===== config.mk =====
export PLATFORM = ihp-sg13g2
export DESIGN_NAME = uart_tx_fifo
export DESIGN_NICKNAME = d
export VERILOG_FILES = /design/src/rtl/uart_tx_fifo.sv
export SDC_FILE = /design/constraint.sdc
export NUM_CORES = 1
export LEC_CHECK = 0
export ABC_AREA = 1
export BUFFER_PORTS_ARGS = -buffer_cell sg13g2_buf_2
export CORE_MARGIN = 17
export CORE_UTILIZATION = 43
export DETAILED_ROUTE_END_ITERATION = 8
export PLACE_DENSITY = 0.75
export RECOVER_POWER = 25
export REMOVE_ABC_BUFFERS = 1
export SETUP_SLACK_MARGIN = 0.4
export SLEW_MARGIN = 20
export SYNTH_ARGS = -nofsm -noshare
export SYNTH_HDL_FRONTEND = slang
export SYNTH_SLANG_ARGS = --single-unit

===== constraint.sdc =====
create_clock -name clk50M -period 1.3 [get_ports clk50M]
set_input_delay 0.13 -clock clk50M [delete_from_list [all_inputs] [get_ports clk50M]]
set_output_delay 0.13 -clock clk50M [all_outputs]
set_load 0.01 [all_outputs]

===== src/rtl/uart_tx_fifo.sv =====
`timescale 1ns / 1ps
`default_nettype none
// ============================================================================
// Module      : uart_tx_fifo
// Description : Buffered 8N1 UART transmitter. Bytes are queued in a circular
//               FIFO and serialised back-to-back onto com_TxD.
// Revision    : 1.0 - initial release
// ============================================================================
module uart_tx_fifo #(
    parameter int CLK_FREQ = 50000000,
    parameter int BAUD     = 115200,
    parameter int AW       = 4
) (
    input  logic          clk50M,
    input  logic          rst_key,
    input  logic          wr_en,
    input  logic [7:0]    wr_data,
    input  logic          clr_ovf,
    output logic          full,
    output logic          empty,
    output logic [AW:0]   fifo_count,
    output logic          tx_busy,
    output logic          overflow,
    output logic          com_TxD
);

    localparam int DIV   = (CLK_FREQ + BAUD / 2) / BAUD;
    localparam int DEPTH = 2 ** AW;
    localparam int BW    = (DIV > 1) ? $clog2(DIV) : 1;

    localparam logic [BW-1:0] c_baud_last = BW'(DIV - 1);
    localparam logic [AW:0]   c_depth     = (AW + 1)'(DEPTH);

    typedef enum logic [1:0] {
        ST_IDLE  = 2'd0,
        ST_START = 2'd1,
        ST_DATA  = 2'd2,
        ST_STOP  = 2'd3
    } state_t;

    state_t          r_state_q,  w_state_d;
    logic [BW-1:0]   r_baud_q,   w_baud_d;
    logic [2:0]      r_bit_q,    w_bit_d;
    logic [7:0]      r_shift_q,  w_shift_d;
    logic            r_txd_q,    w_txd_d;
    logic            r_busy_q,   w_busy_d;
    logic [AW-1:0]   r_rd_ptr_q, w_rd_ptr_d;
    logic [AW-1:0]   r_wr_ptr_q, w_wr_ptr_d;
    logic [AW:0]     r_count_q,  w_count_d;
    logic            r_full_q,   w_full_d;
    logic            r_empty_q,  w_empty_d;
    logic            r_ovf_q,    w_ovf_d;

    logic [7:0]      r_mem_q [DEPTH];
    logic            w_push;
    logic            w_pop;
    logic            w_baud_done;

    // Storage carries no reset: stale entries are never read while count is 0.
    always_ff @(posedge clk50M) begin
        if (w_push) begin
            r_mem_q[r_wr_ptr_q] <= wr_data;
        end
    end

    always_comb begin
        w_push      = wr_en && !r_full_q;
        w_pop       = 1'b0;
        w_baud_done = (r_baud_q == c_baud_last);
        w_state_d   = r_state_q;
        w_baud_d    = r_baud_q;
        w_bit_d     = r_bit_q;
        w_shift_d   = r_shift_q;
        w_txd_d     = r_txd_q;

        unique case (r_state_q)
            ST_IDLE: begin
                w_txd_d = 1'b1;
                if (!r_empty_q) begin
                    w_pop     = 1'b1;
                    w_shift_d = r_mem_q[r_rd_ptr_q];
                    w_state_d = ST_START;
                    w_txd_d   = 1'b0;
                    w_baud_d  = '0;
                end
            end
            ST_START: begin
                if (w_baud_done) begin
                    w_state_d = ST_DATA;
                    w_txd_d   = r_shift_q[0];
                    w_baud_d  = '0;
                    w_bit_d   = 3'd0;
                end else begin
                    w_baud_d = r_baud_q + BW'(1);
                end
            end
            ST_DATA: begin
                if (w_baud_done) begin
                    w_baud_d = '0;
                    if (r_bit_q == 3'd7) begin
                        w_state_d = ST_STOP;
                        w_txd_d   = 1'b1;
                    end else begin
                        w_bit_d   = r_bit_q + 3'd1;
                        w_shift_d = {1'b0, r_shift_q[7:1]};
                        w_txd_d   = r_shift_q[1];
                    end
                end else begin
                    w_baud_d = r_baud_q + BW'(1);
                end
            end
            ST_STOP: begin
                if (w_baud_done) begin
                    w_baud_d = '0;
                    // Chain straight into the next start bit so frames abut.
                    if (!r_empty_q) begin
                        w_pop     = 1'b1;
                        w_shift_d = r_mem_q[r_rd_ptr_q];
                        w_state_d = ST_START;
                        w_txd_d   = 1'b0;
                    end else begin
                        w_state_d = ST_IDLE;
                        w_txd_d   = 1'b1;
                    end
                end else begin
                    w_baud_d = r_baud_q + BW'(1);
                end
            end
            default: begin
                w_state_d = ST_IDLE;
                w_txd_d   = 1'b1;
            end
        endcase

        w_busy_d   = (w_state_d != ST_IDLE);
        w_rd_ptr_d = w_pop  ? r_rd_ptr_q + AW'(1) : r_rd_ptr_q;
        w_wr_ptr_d = w_push ? r_wr_ptr_q + AW'(1) : r_wr_ptr_q;

        unique case ({w_push, w_pop})
            2'b10:   w_count_d = r_count_q + (AW + 1)'(1);
            2'b01:   w_count_d = r_count_q - (AW + 1)'(1);
            default: w_count_d = r_count_q;
        endcase
        w_full_d  = (w_count_d == c_depth);
        w_empty_d = (w_count_d == '0);

        // A rejected push in the same cycle as a clear keeps the flag set.
        if (wr_en && r_full_q) begin
            w_ovf_d = 1'b1;
        end else if (clr_ovf) begin
            w_ovf_d = 1'b0;
        end else begin
            w_ovf_d = r_ovf_q;
        end
    end

    always_ff @(posedge clk50M or negedge rst_key) begin
        if (!rst_key) begin
            r_state_q  <= ST_IDLE;
            r_baud_q   <= '0;
            r_bit_q    <= 3'd0;
            r_shift_q  <= 8'd0;
            r_txd_q    <= 1'b1;
            r_busy_q   <= 1'b0;
            r_rd_ptr_q <= '0;
            r_wr_ptr_q <= '0;
            r_count_q  <= '0;
            r_full_q   <= 1'b0;
            r_empty_q  <= 1'b1;
            r_ovf_q    <= 1'b0;
        end else begin
            r_state_q  <= w_state_d;
            r_baud_q   <= w_baud_d;
            r_bit_q    <= w_bit_d;
            r_shift_q  <= w_shift_d;
            r_txd_q    <= w_txd_d;
            r_busy_q   <= w_busy_d;
            r_rd_ptr_q <= w_rd_ptr_d;
            r_wr_ptr_q <= w_wr_ptr_d;
            r_count_q  <= w_count_d;
            r_full_q   <= w_full_d;
            r_empty_q  <= w_empty_d;
            r_ovf_q    <= w_ovf_d;
        end
    end

    assign full       = r_full_q;
    assign empty      = r_empty_q;
    assign fifo_count = r_count_q;
    assign tx_busy    = r_busy_q;
    assign overflow   = r_ovf_q;
    assign com_TxD    = r_txd_q;

endmodule
`default_nettype wire


# ---- After elaboration in Yosys (flattened, before gate mapping)
# Memories as Yosys holds them, arrays and structs flattened.
# Cells that the tools add are included.
dict set report totals {
  ff_bits 40
  mem_bits_rw 128
  in_bits 12
  out_inout_bits 10
  word_cells 78
  mem_count 1
}
# memory words word_bits rd rd_clocked_by_memory_dff write_ports line
set mem_list {}
lappend mem_list {r_mem_q 16 8 1 0 1 54} ;# logic [7:0] r_mem_q [DEPTH];
dict set report op_classes {
  n_addsub 6
  n_eq_ne 13
  mux 33
  reduce_logical 13
}
# op n
set ops {}
lappend ops {{8-bit 2-to-1 mux} 4}
lappend ops {{8-bit one-hot mux with 3 select lines} 1}
lappend ops {{9-bit 2-to-1 mux} 2}
lappend ops {{9-bit one-hot mux with 2 select lines} 1}
lappend ops {{1-bit 2-to-1 mux} 12}
lappend ops {{2-bit 2-to-1 mux} 5}
lappend ops {{2-bit inequality test (second input constant)} 5}
lappend ops {{5-bit one-hot mux with 2 select lines} 1}
lappend ops {{9-bit by 1-bit adder with 9-bit output (second input constant)} 1}
lappend ops {{9-bit == test (second input constant)} 1}
lappend ops {{3-bit 2-to-1 mux} 3}
lappend ops {{4-bit by 1-bit adder with 4-bit output (second input constant)} 2}
lappend ops {{2-bit one-hot mux with 4 select lines} 1}
lappend ops {{4-bit AND reduction} 2}
lappend ops {{2-bit == test (second input constant)} 3}
lappend ops {{3-bit one-hot mux with 2 select lines} 1}
lappend ops {{2-bit nonzero test} 3}
lappend ops {{5-bit by 1-bit adder with 5-bit output (second input constant)} 1}
lappend ops {{5-bit == test (second input constant)} 1}
lappend ops {{5-bit logical NOT} 1}
lappend ops {{5-bit by 1-bit subtractor with 5-bit output (second input constant)} 1}
lappend ops {{2-bit by 1-bit == test with 1-bit output (second input constant)} 2}
lappend ops {{1-bit one-hot mux with 4 select lines} 1}
lappend ops {{3-bit by 1-bit adder with 3-bit output (second input constant)} 1}
lappend ops {{other kinds (8)} 9}

# ---- Logic depth before layout (Yosys ltp)
# Gate-level depths: netlist of run 1.
dict set report depth {
  ltp_word 6
  ltp_mapped 16
  depth_no_buf 15
}

# ---- Worst setup path before layout of run 1
# OpenSTA, ideal clock, no wires.
dict set report synth_timing {
  path_kind {register to register}
  from {register r_baud_q[0]}
  to {register r_full_q, in the netlist full}
  setup_ns 0.130
  arrival_ns 1.131
  t_required_ns 1.170
  slack_ns 0.040
  stages_incl_launch_ff 15
  cell_sequence {dfrbpq_1 -> inv_4 -> nor3_2 -> nand3_1 -> buf_4 -> nand2_2 -> nand3_1 -> buf_4 -> nand2_2 -> a21oi_2 -> nor2b_2 -> nor3_2 -> nor2_2 -> nand2_2 -> nor3_1}
}
dict set report synth_between {
  elab_chain_cells 6
}
# item line
set synth_lines {}
lappend synth_lines {{start, declared} 42} ;# logic [BW-1:0] r_baud_q, w_baud_d;
lappend synth_lines {{start signal, assigned} 173} ;# r_baud_q <= w_baud_d;
lappend synth_lines {{9-bit == test *} 69} ;# w_baud_done = (r_baud_q == c_baud_last);
lappend synth_lines {{1-bit 2-to-1 mux *} 113} ;# if (w_baud_done) begin
lappend synth_lines {{1-bit one-hot mux with 2 select lines *} 76} ;# unique case (r_state_q)
lappend synth_lines {{2-bit by 1-bit == test with 1-bit output or 2-bit == test (tied branches)} 139} ;# unique case ({w_push, w_pop})
lappend synth_lines {{5-bit one-hot mux with 2 select lines *} 139}
lappend synth_lines {{5-bit == test *} 144} ;# w_full_d = (w_count_d == c_depth);
lappend synth_lines {{named net w_full_d} 50} ;# logic r_full_q, w_full_d;
lappend synth_lines {{end signal, assigned} 181} ;# r_full_q <= w_full_d;
lappend synth_lines {{end, declared} 50}
# The timed path passes the listed nets; every way through them passes the cells marked *.
# A chain may end at the register's enable or synchronous reset.

# ---- Worst setup path after layout of run 1
dict set report layout_timing {
  from {register r_baud_q[0]}
  to {register r_empty_q, in the netlist empty}
}
dict set report layout_between {
  elab_chain_cells 6
}
# item line
set layout_lines {}
lappend layout_lines {{9-bit == test *} 69}
lappend layout_lines {{1-bit 2-to-1 mux *} 113}
lappend layout_lines {{1-bit one-hot mux with 2 select lines *} 76}
lappend layout_lines {{2-bit by 1-bit == test with 1-bit output or 2-bit == test (tied branches)} 139}
lappend layout_lines {{5-bit one-hot mux with 2 select lines *} 139}
lappend layout_lines {{named net w_count_d[0]} 49} ;# logic [AW:0] r_count_q, w_count_d;
lappend layout_lines {{5-bit logical NOT *} 145} ;# w_empty_d = (w_count_d == '0);
lappend layout_lines {{end signal, assigned} 182} ;# r_empty_q <= w_empty_d;
lappend layout_lines {{end, declared} 51} ;# logic r_empty_q, w_empty_d;
# Marks and branches as above.

==> results of run 1 <==
==> what timing repair did <==
action	4_1_cts	5_1_grt
setup endpoints to repair	162	169
gates resized for setup	162	41
pin swaps	13	21
hold buffers	7	0
setup buffers	21	16
hold endpoints to repair	9	0
==> flip-flops by register name, summed over array words and instances, names as in the netlist, 2 cells and up <==
signal,flops
fifo_count,5
r_mem_q,128
r_shift_q,8
r_rd_ptr_q,4
r_state_q,2
r_wr_ptr_q,4
r_baud_q,9
r_bit_q,3
==> worst reg2reg max path, stage delays in order, from the launching register on <==
cell and delay (ns):
dfrbpq_2 0.19, inv_4 0.03, nor3_2 0.08, nand3_1 0.14, nand2_2 0.06, nand3_1 0.11
buf_4 0.12, buf_2 0.09, nand2_2 0.06, xnor2_1 0.09, nand3b_1 0.14, nor2_2 0.08
nand3_1 0.07
==> final cells by class <==
type	instances	share of cell area
multi-input cells	624	0.2914
repair buffers	189	0.1426
tie cells	128	0.04713
flip-flops and latches	168	0.4188
clock buffers	49	0.07631
clock inverters	8	0.002209
inverters	66	0.02154
==> layer usage <==
metal | vias to the layer above | track usage | part of all wire
Metal3 | 256 | 0.1258 | 0.41
Metal4 | 7 | 0.0006485 | 0.053
Metal1 | 3661 | - | -
Metal5 | - | 0 | 0.0014
Metal2 | 3289 | 0.2153 | 0.54
==> cells by family after synthesis <==
logic type,Yosys count,synth area share
flops,168,0.5663
buf+inv,112,0.05081
simple gates,401,0.2343
xor+xnor,8,0.007990
other cells,1,0.0004994
mux,3,0.003745
compound gates,212,0.1363
==> synth_stat cells <==
| cell type | instances |
|---|---|
| nand2_1 | 184 |
| dfrbpq_1 | 168 |
| o21ai_1 | 152 |
| nand3_1 | 84 |
| inv_1 | 61 |
| nand2b_1 | 56 |
| a21oi_1 | 40 |
| buf_1 | 36 |
| nand2_2 | 22 |
| nor2_1 | 21 |
| a22oi_1 | 13 |
| buf_2 | 8 |
| nor3_2 | 7 |
| xnor2_1 | 7 |
| nor2_2 | 6 |
| nor2b_1 | 5 |
| a221oi_1 | 4 |
| nor3_1 | 4 |
| inv_2 | 3 |
| mux2_1 | 3 |
| nor2b_2 | 3 |
| a21o_1 | 2 |
| and2_1 | 2 |
| buf_4 | 2 |
| inv_4 | 2 |
| nand3b_1 | 2 |
| nand4_1 | 2 |
| nor4_1 | 2 |
| a21oi_2 | 1 |
| nor4_2 | 1 |
| tiehi | 1 |
| xor2_1 | 1 |
==> where the power goes <==
part | switching [mW] | internal (mW) | total, mW
Sequential | 0.757 | 9.65 | 10.4
Combinational | 1.61 | 1.61 | 3.22
Clock | 1.71 | 3.67 | 5.38
==> path summary, 6_finish.rpt <==
path	start	to	slack [ns]	cells after the start
worst max-delay path	r_baud_q[0]	empty	-0.10	12
worst min-delay path	wr_data[5]	r_mem_q[1][5]	0.04	3
worst max register to register	r_baud_q[0]	empty	-0.10	12
worst min register to register	r_mem_q[8][1]	r_mem_q[8][1]	0.28	2
max in group asynchronous	rst_key	overflow	0.37	4
min in group asynchronous	rst_key	com_TxD	0.42	2
==> impl_metrics.json, run 1 <==
{
  "vias": 7213,
  "drtPass1Iterations": 4,
  "register_area_um2": 8254,
  "tightest_slew_ns": 0.2458,
  "drtAntennaViolNets": 0,
  "final_cell_area_um2": 19710,
  "synth-seq-cells": 168,
  "placed_cells": 1131,
  "place_area_um2": 16510,
  "drv_fanout": 1,
  "via_per_inst": 5.855,
  "synth_area_per_cell_um2": 16.06,
  "finalSetupTns_ns": -0.2791,
  "slew_violations": 0,
  "start_util": 0.4368,
  "route.detailed.wl_per_inst_um": 24.43,
  "rows": 48,
  "grt_pass1_wl_um": 46250,
  "syn2layout_area_growth_pct": 35.62,
  "drive_above_1_share": 0.2232,
  "violations": "max-fanout violations, negative setup slack",
  "antenna_found_initial": 0,
  "fin_crit_sh": 1.077,
  "layout_commonest_cell": "nand2_1",
  "port_buffers": 21,
  "post-place-ws_ns": -0.03644,
  "yosysTopAreaCell": "dfrbpq_1",
  "synth_area_leaders": "dfrbpq_1, o21ai_1, nand2_1, nand3_1, nand2b_1",
  "timing.fmax_mhz": 714.3,
  "multi_input_area_um2": 5744,
  "cp_cell_sequence": "inv_4 -> nor3_2 -> nand3_1 -> nand2_2 -> nand3_1 -> buf_4 -> buf_2 -> nand2_2 -> xnor2_1 -> nand3b_1 -> nor2_2 -> nand3_1",
  "grt_start_max_net_pins": 17,
  "finalHoldViolCount": 0,
  "fin_skew_ns": 0.008309,
  "place_congestion": 0.4426,
  "setup.worst_path.class": "flip-flop to flip-flop",
  "drtIter0Drc": 507,
  "clk_latency_ns": 0.38,
  "die_w_um": 217.8,
  "die_y_um": 217.8,
  "rsz0062_at_grt": "yes",
  "ctsLongestPathBuffers": 3,
  "synthCells": 905,
  "critPathMaxStageDelay_ns": 0.19,
  "utilization": 0.5924,
  "diodes": 0,
  "synth_warnings": 1,
  "powerDensity_nw_per_um2": 964.4,
  "path_clk_slew_ns": 0.03,
  "critical_path_buf_inv_count": 3,
  "grtUsageTotal": 0.08291,
  "layout_common_cells": "nand2_1, dfrbpq_1, o21ai_1",
  "dr_wl_metal4_um": 1581,
  "cts_tree": "done",
  "drcViolationCount": 0,
  "syn_area_um2": 14530,
  "cp-start-kind": "flip-flop",
  "fillers": 1675,
  "nNetsFinal": 1238,
  "cp.required_ns": 1.54,
  "fin_cells": 1232,
  "clkSinkCount": 168,
  "setup_slack_ns": -0.1000,
  "setup_violations": 5,
  "cts_buffers": 49,
  "worstHoldPathType": "input port to flip-flop",
  "arrival_ns": 1.64,
  "total_power_mw": 19.01,
  "path_delay_family": "simple AND/OR/NAND/NOR gates",
  "cts_root_buf": "buf_8",
  "wl_um": 30100,
  "irDropWorstVdd_uv": 39990,
  "setup.worst_path.end_class": "flip-flop",
  "overflow": 0,
  "synth.top_cell.area_share": 0.5663,
  "hpwl_um": 20550,
  "worstPathMaxFanout": 5,
  "maxCapViolCount": 0,
  "ys_seq_area_frac": 0.5663,
  "cp_slowest_cell": "dfrbpq_2",
  "core_area_um2": 33270,
  "tap_cells": 0,
  "outcome": "finished, violations left",
  "grt_pass1_vias": 7070,
  "wl_metal3_um": 12350,
  "htree_levels": 5,
  "slew_headroom": 0.9020,
  "ys_types": 32,
  "holdWs_ns": 0.04297,
  "p_leak_nw": 1011,
  "die-area_um2": 47460,
  "cp_common_cell": "nand3_1",
  "ios": 22,
  "period_needed_ns": 1.400,
  "wl_metal2_um": 16130
}
No activity file was read; power rests on OpenSTA's default activity.
==> inputs of run 2 (changes only) <==
--- a/config.mk
+++ b/config.mk
@@ -6,14 +6,13 @@
 export NUM_CORES = 1
 export LEC_CHECK = 0
 export ABC_AREA = 1
-export BUFFER_PORTS_ARGS = -buffer_cell sg13g2_buf_2
+export BUFFER_PORTS_ARGS = -buffer_cell sg13g2_buf_1
 export CORE_MARGIN = 17
 export CORE_UTILIZATION = 43
 export DETAILED_ROUTE_END_ITERATION = 8
 export PLACE_DENSITY = 0.75
 export RECOVER_POWER = 25
 export REMOVE_ABC_BUFFERS = 1
-export SETUP_SLACK_MARGIN = 0.4
 export SLEW_MARGIN = 20
 export SYNTH_ARGS = -nofsm -noshare
 export SYNTH_HDL_FRONTEND = slang
==> run 2 against run 1 <==
Effect of this change: the flow still finishes with violations (max-fanout violations, negative setup slack); routed wire length is 7.6% lower; cell area decreased by 6.3%; die area unchanged; utilization fell by 3.7 points; final cell count fell by 0.73%; worst hold slack worse by 0.026 ns; non-clock buffer count shrank 9; via count is 4.2% lower; sequential power about the same; power is 2.9% lower; critical endpoint unchanged; largest cell class unchanged.
==> impl_metrics.json, run 2 (synthesized netlist as in run 1, its figures left out) <==
{
  "placed_cells": 1149,
  "clkSinkCount": 168,
  "slew_violations": 0,
  "outcome": "finished, violations left",
  "path_clk_slew_ns": 0.03,
  "tap_cells": 0,
  "layout_common_cells": "nand2_1, dfrbpq_1, o21ai_1",
  "powerDensity_nw_per_um2": 999.5,
  "drive_above_1_share": 0.1415,
  "wl_um": 27800,
  "tightest_slew_ns": 0.2833,
  "ios": 22,
  "fin_crit_sh": 1.021,
  "arrival_ns": 1.57,
  "setup.worst_path.end_class": "flip-flop",
  "ctsLongestPathBuffers": 3,
  "drtIter0Drc": 388,
  "layout_commonest_cell": "nand2_1",
  "hpwl_um": 20670,
  "holdWs_ns": 0.01747,
  "setup_slack_ns": -0.02792,
  "timing.fmax_mhz": 753.1,
  "die_w_um": 217.8,
  "antenna_found_initial": 0,
  "htree_levels": 5,
  "drv_fanout": 1,
  "finalHoldViolCount": 0,
  "finalSetupTns_ns": -0.04070,
  "clk_latency_ns": 0.37,
  "fin_cells": 1223,
  "irDropWorstVdd_uv": 10110,
  "route.detailed.wl_per_inst_um": 22.73,
  "cp_cell_sequence": "inv_4 -> nor3_2 -> nand3_1 -> nand2_2 -> buf_1 -> nand2_2 -> nand2_2 -> nand2_2 -> xnor2_1 -> nand3b_1 -> nor2_2 -> nand3_1",
  "drcViolationCount": 0,
  "maxCapViolCount": 0,
  "core_area_um2": 33270,
  "worstPathMaxFanout": 4,
  "vias": 6912,
  "cp_common_cell": "nand2_2",
  "cp.required_ns": 1.54,
  "fillers": 1809,
  "setup_violations": 4,
  "critPathMaxStageDelay_ns": 0.19,
  "rsz0062_at_grt": "yes",
  "rows": 48,
  "overflow": 0,
  "grt_start_max_net_pins": 17,
  "top_regs": "r_mem_q (128), r_baud_q (9), r_shift_q (8)",
  "cts_tree": "done",
  "violations": "max-fanout violations, negative setup slack",
  "die-area_um2": 47460,
  "slew_headroom": 0.8870,
  "drtPass1Iterations": 5,
  "period_needed_ns": 1.328,
  "diodes": 0,
  "grt_pass1_vias": 6908,
  "drtAntennaViolNets": 0,
  "p_leak_nw": 1044,
  "place_congestion": 0.4506,
  "cts_buffers": 49,
  "largest_reg_flops": 128,
  "via_per_inst": 5.652,
  "cp_slowest_cell": "dfrbpq_2",
  "cp-start-kind": "flip-flop",
  "worstHoldPathType": "input port to flip-flop",
  "die_y_um": 217.8,
  "fin_skew_ns": 0.005128,
  "setup.worst_path.class": "flip-flop to flip-flop",
  "cts_root_buf": "buf_8",
  "total_power_mw": 18.46,
  "grtUsageTotal": 0.07968,
  "start_util": 0.4368,
  "top_register": "r_mem_q",
  "port_buffers": 21,
  "nNetsFinal": 1229,
  "syn2layout_area_growth_pct": 27.08,
  "grt_pass1_wl_um": 44320
}
## run 2: cell count changes in the layout (fill, tap and decap cells not counted), sizes merged
cell / delta
buf: -6
dlygate4sd3: -3
## run 2: area by class of cell
cell class,count,area (um^2),share of cell area
inverter,66,384.7,0.02083
clock inverter,8,43.55,0.002358
sequential,168,8245,0.4464
timing repair buffer,180,1762,0.09539
multi-input combinational,624,5601,0.3033
tie,128,929.0,0.05030
clock buffer,49,1504,0.08144
## run 2: path summary, 6_finish.rpt
| check | startpoint | to | slack (ns) | cells after the start |
|---|---|---|---|---|
| setup / recovery | r_baud_q[0] | empty | -0.03 | 12 |
| hold / removal | wr_data[3] | r_mem_q[12][3] | 0.02 | 3 |
| setup reg to reg | r_baud_q[0] | empty | -0.03 | 12 |
| hold reg to reg | r_mem_q[8][2] | r_mem_q[8][2] | 0.28 | 2 |
| max in group asynchronous | rst_key | r_rd_ptr_q[0] | 0.69 | 3 |
| min in group asynchronous | rst_key | r_baud_q[1] | 0.07 | 1 |
## run 2: layer usage
layer	wire (um)	vias to the layer above	global-route usage
Metal5	7	-	0
Metal2	15100	3101	0.2048
Metal1	-	3648	-
Metal4	944	2	0.0003706
Metal3	11750	161	0.1227
## run 2: worst max-delay path, delay by kind of cell, from the launching register on
family	cells	cell delay, ns
XOR/XNOR	1	0.13
buffers and inverters	2	0.14
flip-flops	1	0.19
AND/OR/NAND/NOR	9	0.74
## run 2: timing repair
item                                    CTS  global route
resized for setup                        12            25
endpoints found under the setup margin    4            22
pin swaps                                 3             7
hold buffers                              4             0
hold endpoints to repair                  4             0
setup buffers                             4            10
## run 2: power by group
part / switching, mW / internal (mW)
clock network: 1.69 / 3.67
registers: 0.706 / 9.64
logic: 1.48 / 1.27
total: 3.88 / 14.6
## run 2: through the flow
step                      setup WS (ns)  instance area, um^2    util
after CTS                      -0.02006                18310  0.5503
after global routing            -0.1167                18470  0.5551
after global placement          0.03001                16630  0.4998
after floorplan                 -0.5376                15090       -
after detailed placement       -0.06281                16630  0.4998
final                          -0.02792                18470  0.5551
==> inputs of run 3 (changes only) <==
--- a/config.mk
+++ b/config.mk
@@ -10,6 +10,7 @@
 export CORE_MARGIN = 17
 export CORE_UTILIZATION = 43
 export DETAILED_ROUTE_END_ITERATION = 8
+export GPL_TIMING_DRIVEN = 0
 export PLACE_DENSITY = 0.75
 export RECOVER_POWER = 25
 export REMOVE_ABC_BUFFERS = 1
==> constraint.sdc (replaced) <==
create_clock -name clk50M -period 1.3 [get_ports clk50M]
set_input_delay 0.13 -clock clk50M [delete_from_list [all_inputs] [get_ports clk50M]]
set_output_delay 0.13 -clock clk50M [all_outputs]
set_load 0.1 [all_outputs]
==> run 3 against run 2 <==
Effect of this change: the flow still finishes with violations (max-fanout violations, negative setup slack); sequential cell count unchanged; critical path type unchanged; largest power group unchanged; non-clock buffer count decreased by 40; clock-buffer cell count unchanged; power increased by 1.6%; clock skew increased by 0.0040 ns.
==> impl_metrics.json, run 3 (synthesized netlist as in run 1, its figures left out) <==
{
  "setup.worst_path.end_class": "flip-flop",
  "htree_levels": 5,
  "r2r_slack_ns": -0.14,
  "fin_cells": 1183,
  "irDropWorstVdd_uv": 16810,
  "violations": "max-fanout violations, negative setup slack",
  "nNetsFinal": 1189,
  "maxCapViolCount": 0,
  "overflow": 0,
  "diodes": 0,
  "arrival_ns": 1.67,
  "placed_cells": 1097,
  "drive_above_1_share": 0.1471,
  "tightest_slew_ns": 0.4288,
  "wl_um": 30120,
  "hpwl_um": 21460,
  "metal2_usage": 0.2136,
  "cp.required_ns": 1.53,
  "ctsLongestPathBuffers": 3,
  "fin_crit_sh": 1.105,
  "path_clk_slew_ns": 0.03,
  "clkSinkCount": 168,
  "r2r_cells": 12,
  "grtUsageTotal": 0.08490,
  "cp-start-kind": "flip-flop",
  "setup.worst_path.class": "flip-flop to flip-flop",
  "utilization": 0.5503,
  "die_y_um": 217.8,
  "crit_start": "r_state_q[1]",
  "fillers": 1770,
  "cp-endpoint": "empty",
  "r2r_start": "r_state_q[1]",
  "drtPass1Iterations": 4,
  "clk_latency_ns": 0.38,
  "cts_tree": "done",
  "largest_reg_flops": 128,
  "via_per_inst": 5.850,
  "finalHoldViolCount": 0,
  "route.detailed.wl_per_inst_um": 25.46,
  "layout_commonest_cell": "nand2_1",
  "top_register": "r_mem_q",
  "grt_pass1_vias": 6893,
  "cts_buffers": 49,
  "ios": 22,
  "port_buffers": 21,
  "p_leak_nw": 1067,
  "slew_violations": 0,
  "tap_cells": 0,
  "drtAntennaViolNets": 0,
  "worstPathMaxFanout": 8,
  "post-place-ws_ns": -0.7602,
  "grt_pass1_wl_um": 46220,
  "start_util": 0.4368,
  "powerDensity_nw_per_um2": 1025,
  "period_needed_ns": 1.437,
  "worstHoldPathType": "input port to flip-flop",
  "timing.fmax_mhz": 696.0,
  "drv_fanout": 1,
  "fin_skew_ns": 0.009172,
  "outcome": "finished, violations left",
  "rr_endpoint": "empty",
  "slew_headroom": 0.8290,
  "antenna_found_initial": 0,
  "core_area_um2": 33270,
  "place_congestion": 0.4455,
  "rsz0062_at_grt": "yes",
  "cts_root_buf": "buf_8",
  "die-area_um2": 47460,
  "drtIter0Drc": 346,
  "syn2layout_area_growth_pct": 25.97,
  "metal4_usage": 0.001204,
  "layout_common_cells": "nand2_1, dfrbpq_1, o21ai_1",
  "grt_busiest_layer": "Metal2",
  "drcViolationCount": 0,
  "top_regs": "r_mem_q (128), r_baud_q (9), r_shift_q (8)",
  "grt_start_max_net_pins": 17,
  "setup_violations": 62,
  "rows": 48,
  "finalSetupTns_ns": -2.646,
  "vias": 6920,
  "setup_slack_ns": -0.1367,
  "die_w_um": 217.8,
  "gr-usage-metal3": 0.1337
}
run 3: repair_timing:
action                                  4_1_cts  5_1_grt
hold buffers                                  2        0
gates cloned                                  0        0
endpoints found under the setup margin       70       94
hold endpoints to repair                      1        0
setup buffers                                24        8
resized for setup                           116       16
pin swaps                                    24       13
run 3: worst min path at each step:
stage | from | end | depth (start not counted)
2_1_floorplan | clr_ovf | overflow | 1
3_3_place_gp | clr_ovf | overflow | 2
3_5_place_dp | r_mem_q[0][1] | r_mem_q[0][1] | 2
4_1_cts | wr_en | r_wr_ptr_q[0] | 3
5_1_grt | wr_en | r_wr_ptr_q[0] | 4
6_report | wr_en | r_wr_ptr_q[0] | 4
run 3: power breakdown:
group / switching [mW] / total [mW] / internal (mW)
Sequential: 0.671 / 10.3 / 9.64
Combinational: 1.81 / 3.04 / 1.23
Clock: 1.74 / 5.41 / 3.67
Total: 4.23 / 18.8 / 14.5
run 3: per-layer routing:
| metal | vias up | share of wire | routed length (um) |
|---|---|---|---|
| Metal5 | - | 0.0020 | 61 |
| Metal4 | 5 | 0.045 | 1350 |
| Metal3 | 184 | 0.43 | 12910 |
| Metal2 | 3153 | 0.52 | 15800 |
| Metal1 | 3578 | - | - |
run 3: worst max-delay path: stages, from the launching register on:
cell	delay (ns)
dfrbpq_2	0.19
inv_1	0.05
nor2_2	0.05
buf_8	0.08
nor3_2	0.17
nand4_1	0.22
inv_1	0.08
a21oi_2	0.06
xnor2_1	0.12
nand2_1	0.05
nand2_2	0.07
nor2_2	0.05
nand3_1	0.10
run 3: layout make-up:
cell class / instances / area (um^2) / area share
clock buffer: 49 / 1504 / 0.08216
clock inverter: 8 / 43.55 / 0.002379
inverter: 66 / 401.0 / 0.02190
multi-input combinational: 624 / 5617 / 0.3068
sequential: 168 / 8248 / 0.4505
tie: 128 / 929.0 / 0.05074
timing repair buffer: 140 / 1564 / 0.08543
run 3: per-stage QoR:
stage / area (um^2) / total power [mW] / hold slack (ns)
after floorplan: 15090 / 12.34 / 0.2109
final: 18310 / 18.76 / 0.09331
after global placement: 15240 / 12.90 / 0.2748
after CTS: 18210 / 18.70 / 0.003290
after global routing: 18310 / 19.49 / 0.07920
after detailed placement: 15900 / 13.16 / 0.2793
